<file path="config.mk">
export PLATFORM = asap7
export DESIGN_NAME = piso_tx_sched
export DESIGN_NICKNAME = d
export VERILOG_FILES = /design/src/rtl/piso_pkg.sv /design/src/rtl/piso_shift_core.sv /design/src/rtl/piso_tx_sched.sv
export SDC_FILE = /design/constraint.sdc
export NUM_CORES = 1
export LEC_CHECK = 0
export ABC_AREA = 0
export BUFFER_PORTS_ARGS = -buffer_cell BUFx4_ASAP7_75t_R
export CORE_MARGIN = 0.75
export CORE_UTILIZATION = 29
export CORNER = TC
export CTS_CLUSTER_SIZE = 28
export DETAILED_ROUTE_END_ITERATION = 7
export PLACE_DENSITY = 0.5
export SETUP_SLACK_MARGIN = 2.0
export SLEW_MARGIN = 30
export SYNTH_ARGS = -nofsm -noshare
export SYNTH_HDL_FRONTEND = slang
export SYNTH_SLANG_ARGS = --single-unit
</file>
<file path="constraint.sdc">
# times in ps, capacitances in fF
create_clock -name clk -period 405 [get_ports clk]
set_input_delay 20.25 -clock clk [delete_from_list [all_inputs] [get_ports clk]]
set_output_delay 20.25 -clock clk [all_outputs]
set_load 1 [all_outputs]
</file>
<file path="src/rtl/piso_pkg.sv">
// Shared types and helpers for the parallel-in/serial-out transmit scheduler.
package piso_pkg;

  typedef logic [1:0] piso_state_t;

  localparam piso_state_t StIdle  = 2'd0;
  localparam piso_state_t StShift = 2'd1;
  localparam piso_state_t StGap   = 2'd2;

  // Arbiter helper is sized for the largest supported requester count.
  localparam int unsigned RrMaxReq = 32;

  // First valid index at or after ptr, wrapping modulo nreq. Returns ptr when nothing is valid.
  function automatic logic [4:0] rr_pick(input logic [RrMaxReq-1:0] valid,
                                         input logic [4:0]          ptr,
                                         input logic [5:0]          nreq);
    logic [5:0] idx;
    logic       found;
    rr_pick = ptr;
    found   = 1'b0;
    for (int i = 0; i < RrMaxReq; i++) begin
      idx = {1'b0, ptr} + 6'(i);
      if (idx >= nreq) begin
        idx = idx - nreq;
      end
      if (!found && (6'(i) < nreq) && valid[idx[4:0]]) begin
        rr_pick = idx[4:0];
        found   = 1'b1;
      end
    end
  endfunction

endpackage

</file>
<file path="src/rtl/piso_shift_core.sv">
// Left-shifting register with zero fill; a synchronous load takes priority over a shift.
module piso_shift_core #(
  parameter int unsigned WIDTH = 4
) (
  input  logic             clk,
  input  logic             rst_n,
  input  logic             load,
  input  logic             shift,
  input  logic [WIDTH-1:0] din,
  output logic             msb
);

  logic [WIDTH-1:0] shreg_q, shreg_d;

  always_comb begin
    shreg_d = shreg_q;
    if (load) begin
      shreg_d = din;
    end else if (shift) begin
      shreg_d = {shreg_q[WIDTH-2:0], 1'b0};
    end
  end

  always_ff @(posedge clk or negedge rst_n) begin
    if (!rst_n) begin
      shreg_q <= '0;
    end else begin
      shreg_q <= shreg_d;
    end
  end

  assign msb = shreg_q[WIDTH-1];

endmodule

</file>
<file path="src/rtl/piso_tx_sched.sv">
// Round-robin scheduler sharing one serial lane between NREQ word producers.
// Define PISO_PARITY_EN to append an even-parity bit to every frame.
module piso_tx_sched
  import piso_pkg::*;
#(
  parameter int unsigned WIDTH = 4,
  parameter int unsigned NREQ  = 2,
  parameter int unsigned GAP   = 1
) (
  input  logic                    clk,
  input  logic                    rst_n,
  input  logic [NREQ-1:0]         req_valid,
  input  logic [NREQ*WIDTH-1:0]   req_data,
  output logic [NREQ-1:0]         req_ready,
  output logic                    ser_out,
  output logic                    frame,
  output logic [$clog2(NREQ)-1:0] grant_id,
  output logic                    done
);

  localparam int unsigned IdW   = $clog2(NREQ);
  localparam int unsigned CNT_W = $clog2(WIDTH + 1);
`ifdef PISO_PARITY_EN
  localparam int unsigned FrameLen = WIDTH + 1;
`else
  localparam int unsigned FrameLen = WIDTH;
`endif
  localparam logic [CNT_W-1:0] CntInit = CNT_W'(FrameLen - 1);
  localparam int unsigned      GapW    = (GAP > 1) ? $clog2(GAP) : 1;
  localparam logic [GapW-1:0]  GapInit = GapW'((GAP > 0) ? GAP - 1 : 0);

  piso_state_t      state_q, state_d;
  logic [CNT_W-1:0] cnt_q, cnt_d;
  logic [GapW-1:0]  gap_q, gap_d;
  logic [IdW-1:0]   ptr_q, ptr_d;
  logic [IdW-1:0]   gid_q, gid_d;
  logic             ser_q, ser_d;
  logic             frame_q, frame_d;

  logic [IdW-1:0]   winner;
  logic [WIDTH-1:0] word_sel;
  logic [WIDTH-1:0] load_word;
  logic             any_valid;
  logic             load_en;
  logic             shift_en;
  logic             core_msb;

  assign any_valid = |req_valid;
  assign winner    = IdW'(rr_pick(32'(req_valid), 5'(ptr_q), 6'(NREQ)));
  assign word_sel  = req_data[winner*WIDTH +: WIDTH];

  // The MSB goes straight to the output flop at acceptance, so the core holds the word
  // pre-shifted by one; the vacated LSB carries the parity bit when it is enabled.
`ifdef PISO_PARITY_EN
  assign load_word = {word_sel[WIDTH-2:0], ^word_sel};
`else
  assign load_word = {word_sel[WIDTH-2:0], 1'b0};
`endif

  piso_shift_core #(
    .WIDTH(WIDTH)
  ) u_shift_core (
    .clk  (clk),
    .rst_n(rst_n),
    .load (load_en),
    .shift(shift_en),
    .din  (load_word),
    .msb  (core_msb)
  );

  always_comb begin
    state_d  = state_q;
    cnt_d    = cnt_q;
    gap_d    = gap_q;
    ptr_d    = ptr_q;
    gid_d    = gid_q;
    ser_d    = 1'b0;
    frame_d  = 1'b0;
    load_en  = 1'b0;
    shift_en = 1'b0;
    case (state_q)
      StIdle: begin
        if (any_valid) begin
          load_en = 1'b1;
          gid_d   = winner;
          ptr_d   = (winner == IdW'(NREQ - 1)) ? '0 : winner + 1'b1;
          cnt_d   = CntInit;
          ser_d   = word_sel[WIDTH-1];
          frame_d = 1'b1;
          state_d = StShift;
        end
      end
      StShift: begin
        shift_en = 1'b1;
        if (cnt_q == '0) begin
          if (GAP > 0) begin
            gap_d   = GapInit;
            state_d = StGap;
          end else begin
            state_d = StIdle;
          end
        end else begin
          cnt_d   = cnt_q - 1'b1;
          ser_d   = core_msb;
          frame_d = 1'b1;
        end
      end
      StGap: begin
        if (gap_q == '0) begin
          state_d = StIdle;
        end else begin
          gap_d = gap_q - 1'b1;
        end
      end
      default: state_d = StIdle;
    endcase
  end

  always_ff @(posedge clk or negedge rst_n) begin
    if (!rst_n) begin
      state_q <= StIdle;
      cnt_q   <= '0;
      gap_q   <= '0;
      ptr_q   <= '0;
      gid_q   <= '0;
      ser_q   <= 1'b0;
      frame_q <= 1'b0;
    end else begin
      state_q <= state_d;
      cnt_q   <= cnt_d;
      gap_q   <= gap_d;
      ptr_q   <= ptr_d;
      gid_q   <= gid_d;
      ser_q   <= ser_d;
      frame_q <= frame_d;
    end
  end

  // No handshake may complete while the flops are held in reset.
  always_comb begin
    req_ready = '0;
    if ((state_q == StIdle) && any_valid && rst_n) begin
      req_ready[winner] = 1'b1;
    end
  end

  assign ser_out  = ser_q;
  assign frame    = frame_q;
  assign grant_id = gid_q;
  assign done     = (state_q == StShift) && (cnt_q == '0);

endmodule

</file>
<file path="asap7_excerpts/config.mk">
# Excerpt of asap7/config.mk
# The design's config.mk overrides what is set with ?=.
export DONT_USE_CELLS          = *x1p*_ASAP7* *xp*_ASAP7*
export DONT_USE_CELLS          += SDF* ICG*
export IO_PLACER_H             ?= M4
export IO_PLACER_V             ?= M5
export MIN_ROUTING_LAYER       ?= M2
export MIN_CLK_ROUTING_LAYER   ?= M4
export MAX_ROUTING_LAYER       ?= M7
</file>
<file path="asap7_excerpts/tech.lef">
# Excerpt of asap7/lef/asap7_tech_1x_201209.lef
LAYER M2
  TYPE ROUTING ;
  DIRECTION HORIZONTAL ;
  WIDTH 0.018 ;
  PITCH 0.045 0.036 ;
END M2
LAYER M3
  TYPE ROUTING ;
  DIRECTION VERTICAL ;
  PITCH 0.036 ;
  WIDTH 0.018 ;
END M3
LAYER M4
  TYPE ROUTING ;
  DIRECTION HORIZONTAL ;
  PITCH 0.048 ;
  WIDTH 0.024 ;
END M4
LAYER M5
  TYPE ROUTING ;
  DIRECTION VERTICAL ;
  PITCH 0.048 ;
  WIDTH 0.024 ;
END M5
LAYER M6
  TYPE ROUTING ;
  DIRECTION HORIZONTAL ;
  PITCH 0.064 ;
  WIDTH 0.032 ;
END M6
LAYER M7
  TYPE ROUTING ;
  DIRECTION VERTICAL ;
  PITCH 0.064 ;
  WIDTH 0.032 ;
  TYPE ROUTING ;
  DIRECTION VERTICAL ;
END M7
# Excerpt of asap7/lef/asap7sc7p5t_28_R_1x_220121a.lef
SITE asap7sc7p5t
  CLASS CORE ;
  SIZE 0.054 BY 0.270 ;
END asap7sc7p5t
</file>
<file path="asap7_excerpts/setRC.tcl">
# Excerpt of asap7/setRC.tcl
# Resistance in kohm and capacitance in fF, per um of wire. Final timing uses extracted values instead.
set_layer_rc -layer M2 -resistance 4.62311E-02 -capacitance 1.84542E-01
set_layer_rc -layer M3 -resistance 3.63251E-02 -capacitance 1.53955E-01
set_layer_rc -layer M4 -resistance 2.03083E-02 -capacitance 1.89434E-01
set_layer_rc -layer M5 -resistance 1.93005E-02 -capacitance 1.71593E-01
set_layer_rc -layer M6 -resistance 1.18619E-02 -capacitance 1.76146E-01
set_layer_rc -layer M7 -resistance 1.25311E-02 -capacitance 1.47030E-01
set_wire_rc -signal -resistance 3.23151E-02 -capacitance 1.73323E-01
set_wire_rc -clock -resistance 5.13971E-02 -capacitance 1.44549E-01
</file>
<file path="asap7_excerpts/cells.lib">
/* Parts of the Liberty data used for synthesis and timing (excerpt, values as in the source).
   Cells: for some kinds of gate, the type with the most total area after synthesis. Some cells of
   the worst setup path after synthesis are included. Some of that path's arcs have their delay
   table, with only the index points near the path's slews and loads. Where several tables fit an
   arc's edges, the slowest sets its delay; tables that set no delay on this path are left out. All
   files have the units and conditions of the first. Other cells, attributes and tables are omitted.
   */
/* asap7/lib/NLDM/asap7sc7p5t_AO_RVT_TT_nldm_211120.lib.gz */
library (asap7sc7p5t_AO_RVT_TT_nldm_211120) {
  delay_model : table_lookup;
  capacitive_load_unit (1,ff);
  leakage_power_unit : "1pW";
  time_unit : "1ps";
  voltage_unit : "1V";
  input_threshold_pct_fall : 50;
  input_threshold_pct_rise : 50;
  nom_temperature : 25;
  nom_voltage : 0.7;
  output_threshold_pct_fall : 50;
  output_threshold_pct_rise : 50;
  slew_lower_threshold_pct_fall : 10;
  slew_lower_threshold_pct_rise : 10;
  slew_upper_threshold_pct_fall : 90;
  slew_upper_threshold_pct_rise : 90;
  operating_conditions (PVT_0P7V_25C) {
    process : 1;
    temperature : 25;
    voltage : 0.7;
  }
  cell (AO31x2_ASAP7_75t_R) {
    area : 0.23328;
    leakage_power () {
      value : 216.797;
    }
    pin (Y) {
      direction : output;
      function : "(A1 * A2 * A3) + (B)";
      max_capacitance : 92.16;
    }
    pin (A1) {
      direction : input;
      capacitance : 1.10756;
    }
    pin (A2) {
      direction : input;
      capacitance : 1.03094;
    }
    pin (A3) {
      direction : input;
      capacitance : 1.02065;
    }
    pin (B) {
      direction : input;
      capacitance : 0.911775;
    }
  }
}
/* asap7/lib/NLDM/asap7sc7p5t_INVBUF_RVT_TT_nldm_220122.lib.gz */
library (asap7sc7p5t_INVBUF_RVT_TT_nldm_211120) {
  lu_table_template (delay_template_7x7_x1) {
    variable_1 : input_net_transition;
    variable_2 : total_output_net_capacitance;
  }
  cell (BUFx2_ASAP7_75t_R) {
    area : 0.0729;
    pin (Y) {
      direction : output;
      function : "A";
      max_capacitance : 92.16;
      timing () {
        related_pin : "A";
        timing_sense : positive_unate;
        timing_type : combinational;
        cell_rise (delay_template_7x7_x1) {
          index_1 ("40, 80");
          index_2 ("2.88, 5.76, 11.52");
          values ( \
            "31.04, 37.1229, 48.6769", \
            "38.488, 44.615, 56.2311" \
          );
        }
      }
    }
    pin (A) {
      direction : input;
      capacitance : 0.534279;
    }
  }
  cell (INVx1_ASAP7_75t_R) {
    area : 0.04374;
    leakage_power () {
      value : 51.1588;
    }
    pin (Y) {
      direction : output;
      function : "!A";
      max_capacitance : 46.08;
    }
    pin (A) {
      direction : input;
      capacitance : 0.619928;
    }
  }
}
/* asap7/lib/NLDM/asap7sc7p5t_OA_RVT_TT_nldm_211120.lib.gz */
library (asap7sc7p5t_OA_RVT_TT_nldm_211120) {
  lu_table_template (delay_template_7x7_x1) {
    variable_1 : input_net_transition;
    variable_2 : total_output_net_capacitance;
  }
  cell (OA33x2_ASAP7_75t_R) {
    area : 0.1458;
    leakage_power () {
      value : 188.717;
    }
    pin (Y) {
      direction : output;
      function : "(A1 * B1) + (A1 * B2) + (A1 * B3) + (A2 * B1) + (A2 * B2) + (A2 * B3) + (A3 * B1) + (A3 * B2) + (A3 * B3)";
      max_capacitance : 92.16;
      timing () {
        related_pin : "B2";
        timing_sense : positive_unate;
        timing_type : combinational;
        when : "(A1 * !A2 * !A3 * !B1 * !B3)";
        cell_rise (delay_template_7x7_x1) {
          index_1 ("10, 20");
          index_2 ("1.44, 2.88, 5.76");
          values ( \
            "26.1885, 30.0513, 36.6207", \
            "29.4544, 33.2954, 39.8645" \
          );
        }
      }
    }
    pin (A1) {
      direction : input;
      capacitance : 0.515753;
    }
    pin (A2) {
      direction : input;
      capacitance : 0.48583;
    }
    pin (A3) {
      direction : input;
      capacitance : 0.550441;
    }
    pin (B1) {
      direction : input;
      capacitance : 0.548862;
    }
    pin (B2) {
      direction : input;
      capacitance : 0.529477;
    }
    pin (B3) {
      direction : input;
      capacitance : 0.585068;
    }
  }
}
/* asap7/lib/NLDM/asap7sc7p5t_SEQ_RVT_TT_nldm_220123.lib */
library (asap7sc7p5t_SEQ_RVT_TT_nldm_220123) {
  lu_table_template (delay_template_7x7) {
    variable_1 : input_net_transition;
    variable_2 : total_output_net_capacitance;
  }
  cell (DFFASRHQNx1_ASAP7_75t_R) {
    area : 0.37908;
    leakage_power () {
      value : 288.555;
    }
    pin (QN) {
      direction : output;
      function : "IQN";
      max_capacitance : 46.08;
      timing () {
        related_pin : "CLK";
        timing_sense : non_unate;
        timing_type : rising_edge;
        cell_rise (delay_template_7x7) {
          index_1 ("5, 10");
          index_2 ("2.88, 5.76");
          values ( \
            "65.0016, 79.1087", \
            "66.7304, 80.8384" \
          );
        }
      }
    }
    pin (CLK) {
      direction : input;
      capacitance : 0.462899;
    }
    pin (D) {
      direction : input;
      capacitance : 0.561679;
    }
    pin (RESETN) {
      direction : input;
      capacitance : 0.73979;
    }
    pin (SETN) {
      direction : input;
      capacitance : 1.07945;
    }
    ff (IQN,IQNN) {
      clear : "!SETN";
      clocked_on : "CLK";
      next_state : "!D";
      preset : "!RESETN";
    }
  }
}
/* asap7/lib/NLDM/asap7sc7p5t_SIMPLE_RVT_TT_nldm_211120.lib.gz */
library (asap7sc7p5t_SIMPLE_RVT_TT_nldm_211120) {
  lu_table_template (delay_template_7x7_x1) {
    variable_1 : input_net_transition;
    variable_2 : total_output_net_capacitance;
  }
  cell (AND2x2_ASAP7_75t_R) {
    area : 0.08748;
    leakage_power () {
      value : 149.786;
    }
    pin (Y) {
      direction : output;
      function : "(A * B)";
      max_capacitance : 92.16;
    }
    pin (A) {
      direction : input;
      capacitance : 0.483326;
    }
    pin (B) {
      direction : input;
      capacitance : 0.526322;
    }
  }
  cell (AND5x1_ASAP7_75t_R) {
    area : 0.11664;
    pin (Y) {
      direction : output;
      function : "(A * B * C * D * E)";
      max_capacitance : 368.64;
      timing () {
        related_pin : "A";
        timing_sense : positive_unate;
        timing_type : combinational;
        cell_rise (delay_template_7x7_x1) {
          index_1 ("20, 40");
          index_2 ("5.76, 11.52");
          values ( \
            "58.4816, 82.0331", \
            "63.8205, 87.3879" \
          );
        }
      }
    }
    pin (A) {
      direction : input;
      capacitance : 0.515454;
    }
    pin (B) {
      direction : input;
      capacitance : 0.467662;
    }
    pin (C) {
      direction : input;
      capacitance : 0.466734;
    }
    pin (D) {
      direction : input;
      capacitance : 0.468173;
    }
    pin (E) {
      direction : input;
      capacitance : 0.505024;
    }
  }
}
</file>
After elaboration in Yosys (flattened, before gate mapping)
Index checks and enable logic that the tools add are counted.

operators by class
  shift operators = 1
  magnitude comparators = 6
  $mul = 0
  div/mod/pow operators = 0
  bitwise logic cells = 0
  reductions and logical operators = 16
  add/sub/neg operators = 6
  eq/ne operators = 6
  multiplexer cells = 33

operators by type and width
  cell                                                                                 number
  1-bit two-way mux                                                                    15
  5-bit by 6-bit less-than comparator with 1-bit output, second input constant         2
  1-bit binary-select mux with 5-bit select                                            2
  5-bit two-way mux                                                                    2
  2-bit two-way mux                                                                    4
  4-bit two-way mux                                                                    2
  2-bit != test, second input constant                                                 4
  8-bit by 4-bit indexed part select with 4-bit output                                 1
  3-bit two-way mux                                                                    2
  1-bit one-hot mux with 2 select lines                                                3
  2-bit one-hot mux with 3 select lines                                                1
  3-bit one-hot mux with 2 select lines                                                1
  3-bit AND reduction                                                                  2
  2-bit nonzero test                                                                   3
  1-bit logical AND                                                                    5
  2-bit AND reduction                                                                  2
  3-bit zero test                                                                      1
  1-bit by 2-bit subtractor with 3-bit output, second input constant                   1
  2-bit by 2-bit subtractor with 3-bit output, second input constant                   1
  3-bit by 1-bit subtractor with 3-bit output, second input constant                   1
  1-bit by 1-bit adder with 2-bit output, second input constant                        1
  2-bit by 1-bit == test with 1-bit output, second input constant                      1
  2-bit == test, second input constant                                                 1
  1-bit by 2-bit greater-or-equal comparator with 1-bit output, second input constant  1
  9 further kinds                                                                      9

word-level totals
  output and inout bits = 6
  memory bits (read-only) = 0
  bits in writable memories = 0
  memories = 0
  logic and storage cells = 76
  input bits = 12
  flip-flop bits (word level) = 14
  bits in latches = 0

Logic depth before layout (Yosys ltp)
  depth in word-level cells = 13
  mapped depth = 4
  depth with buffers taken out = 3

Modules after synthesis
A second synthesis with hierarchy kept.

unflattened totals
  cells, all modules = 75
  area, all modules = 10.527 µm²

modules (own cells, without submodules)
  module           times used  area an instance (µm²)  cells an instance
  piso_tx_sched    1           7.494                   54
  piso_shift_core  1           3.033                   21

Least setup slack after synthesis
Ideal clock, no wire load.

  path type = register to register
  start point = register state_q[1]
  end point = register u_shift_core.shreg_q[2]
  arrival = 174.2 ps
  setup time = 18.9 ps
  slack = 211.9 ps
  required time = 386.1 ps
  stages on the path, launching flop included = 4
  buffers on the path = 1
  cell sequence = DFFASRHQNx1 > BUFx2 > AND5x1 > OA33x2

between the ends
  word-level cells in the longest chain between the ends = 3
  elaborated cells between the ends (all ways) = 6

ends and longest elaborated chain
  item                                                                         RTL line               RTL
  start, declared                                                              piso_tx_sched.sv:32    piso_state_t state_q, state_d;
  start signal, assigned                                                       piso_tx_sched.sv:121   state_q <= StIdle;
  start signal, assigned                                                       piso_tx_sched.sv:129   state_q <= state_d;
  2-bit by 1-bit == test with 1-bit output or 2-bit zero test (tied branches)  piso_tx_sched.sv:81    case (state_q)
  1-bit two-way mux                                                            piso_tx_sched.sv:81
  2-bit nonzero test (no line) or 4-bit two-way mux (tied branches)            n/a
  end signal, assigned                                                         piso_shift_core.sv:28  shreg_q <= shreg_d;
  end, declared                                                                piso_shift_core.sv:13  logic [WIDTH-1:0] shreg_q, shreg_d;

Several ways; a longest one is shown, not always the timed one.
A chain may end at the register's enable or synchronous reset.

Worst setup path after layout
  start point = register state_q[1]
  end point = output port req_ready[0]

between the ends
  word-level cells in the longest chain between the ends = 4

ends and longest elaborated chain
  item                             RTL line              RTL
  2-bit zero test                  piso_tx_sched.sv:142  if ((state_q == StIdle) && any_valid && rst_n) begin
  1-bit logical AND (2 in series)  piso_tx_sched.sv:142
  2-bit two-way mux                piso_tx_sched.sv:142
  end, declared                    piso_tx_sched.sv:14   output logic [NREQ-1:0] req_ready,

No other way between the ends.

The excerpt's cells in the synthesized netlist
instances and area
  cell                           number  total area (µm²)
  DFFASRHQNx1                    12      4.549
  INVx1                          12      0.525
  AO31x2                         2       0.467
  OA33x2                         3       0.437
  AND2x2                         4       0.350
  AND5x1                         2       0.233
  BUFx2                          1       0.073
  types not in the excerpt (17)  30      3.251
  all cells                      66      9.885

Worst setup path after synthesis, arc by arc
Ideal clock, no wire load.

start of the path
  path type = register to register
  clock arrival at the launching flip-flop = 0.0 ps

arcs
  cell         arc      transitions  slew at the input (ps)  output load (fF)  arc delay (ps)  output arrival (ps)
  DFFASRHQNx1  CLK->QN  rise->rise   0.0                     3.36              65.6            65.6
  BUFx2        A->Y     rise->rise   43.3                    7.57              41.4            107.0
  AND5x1       A->Y     rise->rise   37.2                    0.52              41.6            148.6
  OA33x2       B2->Y    rise->rise   15.3                    0.56              25.6            174.2

end of the path
  arrival = 174.2 ps
  required time = 386.1 ps
  slack = 211.9 ps

==> impl_metrics.tcl <==
set metrics [dict create \
    ctsResizeCount 0 \
    worstPathMaxFanout 14 \
    p_leak_nw 8.52 \
    hold_ws_ps 8.36 \
    fin_crit_ps 290 \
    r2r_slack_ps 157 \
    syn_area_per_cell_sq_um 0.150 \
    cp_data_required_time_ps 385 \
    tns_ps 0 \
    r2r_start "state_q[1]" \
    track_usage_pct 4.84 \
    worst_slew_pin_slew_ps 116 \
    wl_per_cell_um 1.33 \
    yosysWarnings 1 \
    hp-class "in2reg" \
    cp_top_family "flip-flops" \
    crit_chain "AND3x1 > OA21x2 > AND2x2 > BUFx4" \
    final.period_utilization_pct 71.5 \
    placed_cells 133 \
    fin_cells 138 \
    design_area_sq_um 13.4 \
    p_total_uw 193 \
    drc 0 \
    clock_skew_ps 2.53 \
    ff2ff_path_depth 3 \
    fmax_mhz 3450 \
    grt_first_pass_wirelength_um 303 \
    cpPeakStageDelay_ps 109 \
    cp_num_buf_inv 1 \
    worst_setup_path_end_kind "output pin" \
    clockBufferDepth 2 \
    synth_seq_area_share_pct 46.0 \
    hold_buffers 2 \
    crit_start "state_q[1]" \
    syn_to_final_growth_pct 35.4 \
    worstHoldPathCells 2 \
    viasPerCell 5.41 \
    fp.dieH_um 7.34 \
    core-area_sq_um 33.1 \
    syn_area_sq_um 9.89 \
    finish.utilization_pct 40.5 \
    die_w_um 7.34 \
    rsz0062_at_grt "false" \
    grt-ovfl-total 0 \
    finalHoldViolCount 0 \
    vias 747 \
    grt_pass1_vias 685 \
    dieArea_sq_um 53.8 \
    r2r-end "u_shift_core.shreg_q[1]" \
    min_to "u_shift_core.shreg_q[1]" \
    clk_pin_slew_ps 22 \
    synth_top_cell_area_share_pct 46.0 \
    crit_type "reg2out" \
    cp.arrival_ps 269 \
    pre_cts_ws_ps 159 \
    status "completed" \
    yosys-top-cells-count "DFFASRHQNx1 (12), INVx1 (12), AND2x2 (4), AND3x1 (4), AO21x1 (4)" \
    syn_inst 66 \
    power.density_nw_per_um2 14400 \
    dp_hpwl_um 139 \
    io_pins 18 \
    ant_nets 0 \
    synth_area_leaders "DFFASRHQNx1 (46%), INVx1 (5.3%), AO31x2 (4.7%)" \
    place_area_sq_um 13.0 \
    drt_iter0_drc 22 \
    root_buffer "BUFx2" \
    clock_latency_ps 41 \
    nFillCells 179 \
    start_kind "flip-flop" \
    nets 110 \
    drv_cap 0 \
    clock_sinks 12 \
    yosys_most_used_dff "DFFASRHQNx1" \
    min-delay-start "req_data[4]" \
    slew_headroom_pct 63.6 \
    diodes 0 \
    peakVddDrop_v 0.00650 \
    postCtsSetupBuffers 0 \
    synth-async-reset-ratio_pct 100 \
    synth_top_cell_by_area "DFFASRHQNx1" \
    slew_violations 0 \
    setup_ws_ps 115 \
    grt_max_degree 15 \
    ys_types 24 \
    gp_congestion 0.458 \
    rows 21 \
    dr.pass1.iters 3 \
    cts_tree "built" \
    ys_ff_latch 12 \
    slowest_stage "DFFASRHQNx1" \
    io_buffer_count 17 \
    cts_max_level 1 \
    setup-violations-final 0 \
    wl_um 184 \
    drive_gt1_share_pct 39.6 \
    numCtsBuffers 3 \
    initial_utilization_pct 29.9 \
]
[sequential cells by signal, indices dropped and copies added, names as in the netlist]
register,cells
ptr_q,1
ser_out,1
u_shift_core.shreg_q,3
frame,1
state_q,2
grant_id,1
cnt_q,3
[worst reg2reg max path: cells and delay by family, from the launching register on]
kind,cells,stage delay (ps)
DFF,1,108
AOI/OAI and AO/OA,3,125
[power breakdown]
| group | internal (mW) | switching [mW] |
|---|---|---|
| clock | 0.00766 | 0.0113 |
| sequential | 0.0563 | 0.0215 |
| combinational | 0.0572 | 0.0392 |
[routing by layer]
| metal | vias to the layer above | global-route usage (%) | routed length, um |
|---|---|---|---|
| M2 | 405 | 11.3 | 78 |
| M6 | 0 | 0 | 0 |
| M5 | 0 | 2.47 | 13 |
| M3 | 40 | 7.98 | 79 |
| M7 | - | 0 | 0 |
| M4 | 17 | 2.43 | 12 |
| M1 | 285 | - | - |
[cells in the final DEF (no fill, tap or decap), drive strengths merged, types with 3 or more instances in the layout]
cell type  count
DFFASRHQN     12
AO21           4
INV           13
AND2           4
BUF           22
OA211          3
TIEHI         12
AND3           4
OA33           3
[how the worst max path moves through the flow]
| stage | end | slack, ps | cells after the start |
|---|---|---|---|
| finish | req_ready[0] | 115 | 4 |
| global route | req_ready[0] | 104 | 4 |
| CTS | req_ready[0] | 114 | 4 |
| detailed placement | u_shift_core.shreg_q[1] | 159 | 3 |
| global placement | u_shift_core.shreg_q[1] | 162 | 3 |
| floorplan | u_shift_core.shreg_q[2] | 212 | 3 |
[cells by family (layout without fill, tap and decap cells)]
logic type                after synthesis  in the layout  share of synthesized area, %
AOI/OAI and AO/OA                      20             20                          27.1
and+or+nand+nor                        16             16                          15.8
buffers and inverters                  16             35                          9.00
DFF                                    12             12                          46.0
other                                   1             12                         0.442
xor gates and xnor gates                1              1                          1.62
[area by class of cell]
| cell class | instances | area [sq um] | share of cell area (%) |
|---|---|---|---|
| Clock buffer | 3 | 0.219 | 1.63 |
| Multi-Input combinational cell | 37 | 4.40 | 32.9 |
| Timing Repair Buffer | 19 | 1.88 | 14.1 |
| Tie cell | 12 | 0.525 | 3.92 |
| Sequential cell | 12 | 4.55 | 34.0 |
| Inverter | 13 | 0.583 | 4.36 |
| Tap cell | 42 | 1.22 | 9.15 |
No activity file was read; power rests on OpenSTA's default activity.
